[config.mk]
export PLATFORM = ihp-sg13g2
export DESIGN_NAME = prbs_checker_multi
export DESIGN_NICKNAME = d
export VERILOG_FILES = /design/src/rtl/prbs_checker_multi.sv
export SDC_FILE = /design/constraint.sdc
export NUM_CORES = 1
export LEC_CHECK = 0
export ABC_AREA = 1
export ABC_CLOCK_PERIOD_IN_PS = 1900
export BUFFER_PORTS_ARGS = -buffer_cell sg13g2_buf_2
export CORE_ASPECT_RATIO = 0.6
export CORE_MARGIN = 24
export CORE_UTILIZATION = 23
export DETAILED_ROUTE_END_ITERATION = 12
export GPL_TIMING_DRIVEN = 0
export PLACE_DENSITY = 0.36
export SYNTH_ARGS = -nofsm -noshare
export SYNTH_HDL_FRONTEND = slang
export SYNTH_SLANG_ARGS = --single-unit
export TNS_END_PERCENT = 50
[constraint.sdc]
create_clock -name clk -period 1.9 [get_ports clk]
set_input_delay 0.19 -clock clk [delete_from_list [all_inputs] [get_ports clk]]
set_output_delay 0.19 -clock clk [all_outputs]
set_load 0.02 [all_outputs]
[src/rtl/prbs_checker_multi.sv]
// rtl/prbs_checker_multi.sv - PRBS7/15/23/31 checker with self-synchronising lock FSM and error counters
module prbs_checker_multi #(
    parameter int CNT_W      = 32,
    parameter int LOCK_CNT   = 32,
    parameter int WIN_BITS   = 1024,
    parameter int ERR_THRESH = 16
) (
    input  logic             clk,
    input  logic             rst,
    input  logic             data_in,
    input  logic             data_in_valid,
    input  logic [1:0]       poly_sel,
    input  logic             clr_cnt,
    output logic             locked,
    output logic             lost_lock,
    output logic             err_out,
    output logic [CNT_W-1:0] total_bits,
    output logic [CNT_W-1:0] total_bit_errors
);
    localparam int WB_W = $clog2(WIN_BITS + 1);
    localparam int WE_W = $clog2(ERR_THRESH + 1);
    localparam logic [7:0]      LOCK_LAST = 8'(LOCK_CNT - 1);
    localparam logic [WB_W-1:0] WIN_LAST  = WB_W'(WIN_BITS - 1);
    localparam logic [WE_W-1:0] ERR_LIM   = WE_W'(ERR_THRESH);

    typedef enum logic [1:0] {SEED, CHECK, LOCKED} state_t;

    state_t            state_q, state_d;
    logic [30:0]       hist_q, hist_d;
    logic [4:0]        seed_q, seed_d;
    logic [7:0]        good_q, good_d;
    logic [WB_W-1:0]   win_q, win_d;
    logic [WE_W-1:0]   werr_q, werr_d, werr_inc;
    logic [1:0]        poly_q;
    logic [CNT_W-1:0]  tbits_q, tbits_d, terr_q, terr_d;
    logic              err_q, err_d, lost_q, lost_d;
    logic [4:0]        ord_m1, tap_m1;
    logic              pred, mism;

    always_ff @(posedge clk) begin
        poly_q <= poly_sel;
        if (rst) begin
            state_q <= SEED;
            hist_q  <= '0;
            seed_q  <= '0;
            good_q  <= '0;
            win_q   <= '0;
            werr_q  <= '0;
            tbits_q <= '0;
            terr_q  <= '0;
            err_q   <= 1'b0;
            lost_q  <= 1'b0;
        end else begin
            state_q <= state_d;
            hist_q  <= hist_d;
            seed_q  <= seed_d;
            good_q  <= good_d;
            win_q   <= win_d;
            werr_q  <= werr_d;
            tbits_q <= tbits_d;
            terr_q  <= terr_d;
            err_q   <= err_d;
            lost_q  <= lost_d;
        end
    end

    always_comb begin
        case (poly_sel)
            2'd0:    begin ord_m1 = 5'd6;  tap_m1 = 5'd5;  end
            2'd1:    begin ord_m1 = 5'd14; tap_m1 = 5'd13; end
            2'd2:    begin ord_m1 = 5'd22; tap_m1 = 5'd17; end
            default: begin ord_m1 = 5'd30; tap_m1 = 5'd27; end
        endcase
        pred     = hist_q[ord_m1] ^ hist_q[tap_m1];
        mism     = data_in ^ pred;
        werr_inc = werr_q + WE_W'(mism);

        state_d = state_q;
        hist_d  = hist_q;
        seed_d  = seed_q;
        good_d  = good_q;
        win_d   = win_q;
        werr_d  = werr_q;
        err_d   = 1'b0;
        lost_d  = 1'b0;
        tbits_d = clr_cnt ? '0 : tbits_q;
        terr_d  = clr_cnt ? '0 : terr_q;

        if (poly_sel != poly_q) begin
            lost_d  = (state_q == LOCKED);
            state_d = SEED;
            seed_d  = '0;
        end else if (data_in_valid) begin
            case (state_q)
                SEED: begin
                    hist_d = {hist_q[29:0], data_in};
                    if (seed_q == ord_m1) begin
                        state_d = CHECK;
                        seed_d  = '0;
                        good_d  = '0;
                    end else begin
                        seed_d = seed_q + 5'd1;
                    end
                end
                CHECK: begin
                    hist_d = {hist_q[29:0], data_in};
                    if (mism) begin
                        state_d = SEED;
                        seed_d  = '0;
                    end else if (good_q == LOCK_LAST) begin
                        state_d = LOCKED;
                        win_d   = '0;
                        werr_d  = '0;
                    end else begin
                        good_d = good_q + 8'd1;
                    end
                end
                LOCKED: begin
                    // Feed back the prediction so a single channel error counts once.
                    hist_d = {hist_q[29:0], pred};
                    if (!(&tbits_d)) tbits_d = tbits_d + 1'b1;
                    if (mism) begin
                        err_d = 1'b1;
                        if (!(&terr_d)) terr_d = terr_d + 1'b1;
                    end
                    if (werr_inc == ERR_LIM) begin
                        state_d = SEED;
                        seed_d  = '0;
                        lost_d  = 1'b1;
                    end else if (win_q == WIN_LAST) begin
                        win_d  = '0;
                        werr_d = '0;
                    end else begin
                        win_d  = win_q + 1'b1;
                        werr_d = werr_inc;
                    end
                end
                default: state_d = SEED;
            endcase
        end
    end

    assign locked           = (state_q == LOCKED);
    assign lost_lock        = lost_q;
    assign err_out          = err_q;
    assign total_bits       = tbits_q;
    assign total_bit_errors = terr_q;
endmodule
* Word-level counts from Yosys, hierarchy flattened
Cells that the tools add are included.
Word-level totals: register bits after elaboration 130, latch bits 0, bits in writable memories 0, memory bits (read-only) 0, output and inout bits 67, logic and storage cells 103, memories kept 0
Operators by class: add/subtract/negate cells 6, $mul 0, divide/modulo/power cells 0, magnitude comparators 2, eq/ne operators 17, shift-type cells 0, multiplexer cells 46, bitwise gates (word level) 5, reductions and logical operators 16
Operators with widths (count):
- $mux W32 | 11
- $add A32 B1 Y32 const B | 2
- $reduce_and A32 Y1 | 2
- $pmux W31 S2 | 1
- $pmux W5 S3 | 3
- $mux W11 | 4
- $mux W5 | 7
- $mux W8 | 3
- $pmux W11 S2 | 1
- $pmux W8 S2 | 1
- $lt A5 B6 Y1 const B | 2
- $ne A2 B2 Y1 const B | 6
- $reduce_and A6 Y1 | 2
- $add A11 B1 Y11 const B | 1
- $eq A11 B10 Y1 const B | 1
- $bmux W1 S5 | 2
- $pmux W5 S2 | 1
- $add A8 B1 Y8 const B | 1
- $eq A8 B5 Y1 const B | 1
- $mux W2 | 4
- $reduce_and A4 Y1 | 2
- $mux W1 | 7
- $pmux W2 S3 | 1
- $reduce_bool A2 Y1 | 3
- 16 further kinds | 23

* Depth between registers and ports, before layout
Gate-level depths: netlist of the first run.
word-level depth 12, gate-level depth with buffers 19, gate-level depth less buffers 18

* Least setup slack after synthesis of the first run
Ideal clock, no wire load.
path kind reg-to-reg, start register state_q[1], end register terr_q[18] (netlist: total_bit_errors[18]), data arrival time 1608 ps, data required time 1774 ps, setup slack 166 ps, stages on the path, launching flop included 20, path buffers 2, cells stage by stage dfrbpq_1 buf_8 inv_4 nor2_2 inv_4 nor2_2 inv_4 nor2_2 buf_8 nand2_2 nor2_2 nand2_2 nor2_2 inv_1 nor3_2 inv_1 nor2_2 nand3_1 xnor2_1 a21oi_1
On the way: cells in the longest elaborated chain, start to end 4
Ends and longest elaborated chain:
- start: declaration | line 28 | state_t state_q, state_d;
- start signal: assignment | line 54 | state_q <= state_d;
- $eq A2 B2 Y1
- named net locked | line 14 | output logic locked,
- $mux W32 | line 94 | case (state_q)
- $mux W32 | line 93 | end else if (data_in_valid) begin
- $mux W32 | line 89 | if (poly_sel != poly_q) begin
- end signal: assignment | line 61 | terr_q <= terr_d;
- end: declaration | line 35 | logic [CNT_W-1:0] tbits_q, tbits_d, terr_q, terr_d;
The timed path passes the listed nets, and every way through them passes these cells. A chain may end at the register's enable or synchronous reset.

* Final worst setup path of the first run
start register hist_q[14], end register terr_q[27] (netlist: total_bit_errors[27])
On the way: cells in the longest elaborated chain, start to end 8, elaborated cells on any way between the ends 10
Ends and longest elaborated chain:
- start: declaration | line 29 | logic [30:0] hist_q, hist_d;
- start signal: assignment | line 55 | hist_q <= hist_d;
- $bmux W1 S5 | line 74 | pred = hist_q[ord_m1] ^ hist_q[tap_m1];
- $mux W1 (implied by the code) | line 74
- $xor A1 B1 Y1 (*) | line 74
- $xor A1 B1 Y1 (*) | line 75 | mism = data_in ^ pred;
- $mux W32 (*) | line 122 | if (mism) begin
- $mux W32 (*) | line 94
- $mux W32 (*) | line 93
- $mux W32 (*) | line 89
Every way passes the cells marked *; elsewhere a longest branch is shown, timed or not. The select of a mux whose other input is x is not followed.

==> results.cfg, run 1 <==
[floorplanning]
rows = 49
die_height_um = 237
core_sq_um = 58200
pin_count = 74
taps = 0
design.die.area_sq_um = 85900
die_w_um = 363
start_util = 0.235

[sta]
setup_viol = 36
rsz0062_at_grt = yes
fin_worst_skew_ns = 0.00852
final-hold-violation-count = 0
slew_headroom = 0.871
setup-tns-final_ns = -2.86
max_freq_mhz = 490
period_share = 1.08
setup_ws_ns = -0.143
fanout_violations = 1
period_minus_slack_ns = 2.04
drv_slew = 0
tightestPinTransition_ns = 0.323

[route]
via_per_inst = 5.30
wl_per_cell_um = 28.0
dr_total_vias = 7170
drt_iter0_drc = 226
drc = 0
drt-total-wl_um = 37900
ant_nets = 0
firstDrtPassIters = 5

[global_routing]
grt_pass1_vias = 7753
antenna_found_initial = 0
grt_max_degree = 17
overflow = 0
grt_pass1_wl_um = 55500
grtUsageTotal = 0.0582

[power]
p_per_area_nw_per_um2 = 479
p_leak_nw = 2530
vdd_ir_drop_max_mv = 11.4
power_mw = 9.14

[finish]
final_cell_mix = inv_1 (139), tiehi (130), a21oi_1 (127), dfrbpq_1 (126), buf_1 (117)
nNetsFinal = 1361
final_common_cell = inv_1
drive_gt1_frac = 0.205
post-route-util = 0.327
areaGrowthSynthToFinish_pct = 39.5
diodes = 0

[yosys]
avgSynthCellArea_sq_um = 13.9
synth-seq-area-share = 0.466
netlist.top_cell.by_area = dfrbpq_1
synthDistinctLibCells = 35
synth.top_cell.area_share = 0.466
synth_area_sq_um = 13700
yosysWarnings = 1
synth_cells = 985
synthTopCellsByArea = dfrbpq_1 (47%), a21oi_1 (9.1%), nor2_1 (7.2%)
synth_seq_cells = 130

[run_status]
status = complete, but fails checks
violations = max-fanout violations, negative setup slack

[worst_setup_path]
reg2reg_to = total_bit_errors[27]
timing_worst_setup_path_type = reg2reg
rr_worst_depth = 18
end_kind = flip-flop
r2r_slack_ns = -0.14
cp_max_fo = 4
arrival_ns = 2.22
required_ns = 2.08
timing.rr.start = hist_q[14]
cp-start-kind = flip-flop

[clocking]
cts_buffers = 49
clk_pin_slew_ns = 0.02
clk_latency_ns = 0.29
cts_sinks = 130
htreeDepth = 5
clk_path_buf_depth = 3
cts_tree = done
cts_root_buffer = buf_16

[place]
pre_cts_slack_ns = -1.45
post-dp-hpwl_um = 29600
place_congestion = 0.482
portBuffers = 71

[hold_path]
hold_end = poly_q[0]
hold_depth = 1
min-delay-start = poly_sel[0]
worstHoldPathType = in2reg

[job]
drv_cap = 0
## power breakdown
part	internal, mW	total (mW)	switching (mW)
Sequential	3.78	3.80	0.0172
Clock	3.73	5.01	1.27
Combinational	0.122	0.337	0.214
## metal layers
layer | routed length [um] | vias to the layer above | GRT usage | part of all wire
Metal5 | 0 | - | 0 | 0
Metal4 | 146 | 0 | 0 | 0.0039
Metal3 | 21200 | 32 | 0.120 | 0.56
Metal2 | 16600 | 3230 | 0.110 | 0.44
Metal1 | - | 3908 | - | -
## synthesized netlist by cell type
cell        n
inv_2       4
nand3b_1    2
buf_1      26
nor2b_2     5
xnor2_1    27
nor2b_1    15
nor3_1     47
mux2_1      1
nor2_2     12
dfrbpq_1  130
nor3_2      4
nand2_1    93
a21oi_2     1
inv_8       1
buf_2       6
nor2_1    135
buf_8       7
a221oi_1    4
inv_4       4
buf_4       3
a22oi_1     5
tiehi       1
nand2b_1    9
inv_1     146
and2_1      6
nand4_1    14
or4_1       1
o21ai_1    69
or2_1       2
a21oi_1   137
nand3_1    34
xor2_1     11
nand2_2     9
nand2b_2    1
nor4_1     13
## worst max path at each step
| stage | startpoint | endpoint | slack (ns) |
|---|---|---|---|
| after detailed placement | clr_cnt | total_bits[25] | -1.45 |
| final | hist_q[14] | total_bit_errors[27] | -0.14 |
| after global routing | hist_q[6] | win_q[7] | -0.35 |
| after CTS | hist_q[6] | seed_q[1] | -0.19 |
| after floorplan | state_q[1] | total_bit_errors[18] | 0.17 |
| after global placement | poly_sel[1] | total_bits[29] | -0.39 |
## metrics by stage
stage / instances / instance area [sq um] / hold WS [ns]
detailed placement: 1223 / 15500 / 0.262
finish: 1354 / 19100 / 0.0457
global placement: 1185 / 15200 / 0.263
CTS: 1320 / 18400 / 0.0167
floorplan: 1114 / 14600 / 0.222
global route: 1354 / 19100 / 0.0134
## final cells by class
class	count	area (sq um)
inverter	155	905
clock buffer	49	2220
fill	3964	39200
sequential	130	6380
timing repair buffer	190	1860
multi-input combinational	657	6260
tie	130	943
buffer	41	488
clock inverter	2	10.9
## worst max-delay path: stages (launching register included)
cell,delay [ns]
dfrbpq_1,0.20
xor2_1,0.12
nand2_1,0.06
nand3_1,0.07
nand2_2,0.08
buf_1,0.07
buf_2,0.08
nand2_2,0.04
nand3_1,0.12
nor3_2,0.16
nand4_1,0.18
nor3_2,0.12
nand3_1,0.10
buf_4,0.10
nor3_2,0.18
nand3_1,0.11
nand2_1,0.06
nor2b_2,0.04
nor2b_2,0.04
## logic make-up after synthesis
family | count (synthesis) | share of synthesized area
simple gates | 402 | 0.248
mux | 1 | 0.00133
xor+xnor | 38 | 0.0404
other cells | 1 | 0.000531
compound gates | 216 | 0.146
buf+inv | 197 | 0.0979
flops | 130 | 0.466
## state kept, by name (all words and copies together) (netlist names)
name,count
seed_q,5
poly_q,2
total_bit_errors,32
hist_q,31
lost_lock,1
good_q,8
win_q,11
state_q,2
total_bits,32
err_out,1
werr_q,5
## repair_timing
action                                 4_1_cts  5_1_grt
setup buffers                               47       40
pin swaps                                   28       50
cloned                                       0        0
endpoints found under the hold margin        1        0
hold buffers                                 1        0
gates resized for setup                     71       59
setup endpoints to repair                  119       85
(Power assumes the default switching activity.)
==> run 2: changes to the inputs <==
--- a/config.mk
+++ b/config.mk
@@ -13,7 +13,7 @@
 export CORE_UTILIZATION = 23
 export DETAILED_ROUTE_END_ITERATION = 12
 export GPL_TIMING_DRIVEN = 0
-export PLACE_DENSITY = 0.36
+export PLACE_DENSITY_LB_ADDON = 0.3
 export SYNTH_ARGS = -nofsm -noshare
 export SYNTH_HDL_FRONTEND = slang
 export SYNTH_SLANG_ARGS = --single-unit
==> results.cfg, run 2 (same netlist as run 1, synthesis figures left out) <==
[run_status]
status = complete, but fails checks
violations = max-fanout violations, negative setup slack

[floorplanning]
core_sq_um = 58200
taps = 0
die_height_um = 237
start_util = 0.235
die_w_um = 363
rows = 49
design.die.area_sq_um = 85900
pin_count = 74

[place]
place_congestion = 0.493
post-dp-hpwl_um = 27400
portBuffers = 71
place_area_sq_um = 15500
pre_cts_slack_ns = -1.39
dp_cells = 1223

[sta]
tightestPinTransition_ns = 0.321
period_share = 1.07
setup-tns-final_ns = -1.64
worst_hold_slack_ns = 0.0435
setup_viol = 34
period_minus_slack_ns = 2.04
max_freq_mhz = 491
final-hold-violation-count = 0
slew_headroom = 0.872
fanout_violations = 1
rsz0062_at_grt = yes
fin_worst_skew_ns = 0.0174
setup_ws_ns = -0.138
drv_slew = 0

[power]
power_mw = 9.11
p_per_area_nw_per_um2 = 470
vdd_ir_drop_max_mv = 14.5
p_leak_nw = 2530

[hold_path]
hold_depth = 1
min-delay-start = poly_sel[0]
worstHoldPathType = in2reg
hold_end = poly_q[0]

[worst_setup_path]
reg2reg_to = total_bit_errors[4]
end_kind = flip-flop
r2r_slack_ns = -0.14
cp-start-kind = flip-flop
required_ns = 2.07
arrival_ns = 2.21
rr_worst_depth = 21
timing_worst_setup_path_type = reg2reg
cp_max_fo = 7
timing.rr.start = hist_q[27]

[clocking]
cts_sinks = 130
cts_tree = done
clk_pin_slew_ns = 0.02
clk_path_buf_depth = 3
htreeDepth = 5
cts_buffers = 49
cts_root_buffer = buf_16
clk_latency_ns = 0.30

[finish]
final_common_cell = buf_1
drive_gt1_frac = 0.217
areaGrowthSynthToFinish_pct = 41.9
final_cell_mix = buf_1 (150), inv_1 (139), tiehi (130), dfrbpq_1 (125), a21oi_1 (121)
final_area_sq_um = 19400
fin_cells = 1385
diodes = 0
nNetsFinal = 1392
post-route-util = 0.333

[route]
wl_metal3_um = 19200
firstDrtPassIters = 5
wl_per_cell_um = 26.1
drc = 0
dr_total_vias = 7442
via_per_inst = 5.37
wl_metal4_um = 550
drt_iter0_drc = 330
drt-total-wl_um = 36200
metal2Wirelength_um = 16400
ant_nets = 0

[global_routing]
grt_max_degree = 17
overflow = 0
grtUsageTotal = 0.0556
antenna_found_initial = 0
grt_pass1_vias = 7806
grt_pass1_wl_um = 54300

[job]
drv_cap = 0
[run 2: area by class of cell]
| class | count | area (sq um) |
|---|---|---|
| Clock inverter | 2 | 10.9 |
| Multi-Input combinational cell | 657 | 6390 |
| Inverter | 155 | 924 |
| Fill cell | 3844 | 38800 |
| Sequential cell | 130 | 6380 |
| Timing Repair Buffer | 226 | 2150 |
| Buffer | 36 | 379 |
| Clock buffer | 49 | 2220 |
| Tie cell | 130 | 943 |
[run 2: how the worst max path moves through the flow]
stage | slack, ns | to | from
2_1_floorplan | 0.17 | total_bit_errors[18] | state_q[1]
3_3_place_gp | -0.32 | total_bits[29] | poly_sel[1]
3_5_place_dp | -1.39 | total_bits[7] | clr_cnt
4_1_cts | -0.15 | seed_q[4] | hist_q[6]
5_1_grt | -0.26 | seed_q[1] | hist_q[6]
6_report | -0.14 | total_bit_errors[4] | hist_q[27]
[run 2: worst max-delay path, cell delays in order (launching register included)]
cell and delay (ns):
dfrbpq_2 0.19, xor2_1 0.14, nand2_1 0.09, nand3_1 0.07, nand2_2 0.07, xnor2_1 0.13, buf_1 0.13, buf_8 0.08
buf_8 0.08, nand2_2 0.09, nor2_2 0.08, buf_1 0.08, buf_1 0.06, buf_1 0.07, buf_1 0.08, buf_1 0.07
buf_1 0.06, buf_1 0.06, buf_1 0.06, buf_1 0.06, xor2_1 0.10, a21oi_1 0.07
[run 2: metal layers]
metal	up-vias	part of all wire	track usage
Metal1	3976	-	-
Metal2	3350	0.45	0.114
Metal3	114	0.53	0.108
Metal4	2	0.015	0.000150
Metal5	-	0.00033	0
[run 2: what timing repair did]
item | in CTS | in global routing
setup buffers | 89 | 50
endpoints found under the setup margin | 114 | 80
hold buffers | 1 | 0
hold endpoints to repair | 1 | 0
gates resized for setup | 99 | 65
pin swaps | 53 | 66
[run 2: report_power, final]
group	internal [mW]	switching (mW)
clock network	3.73	1.26
logic	0.108	0.209
registers	3.78	0.0174
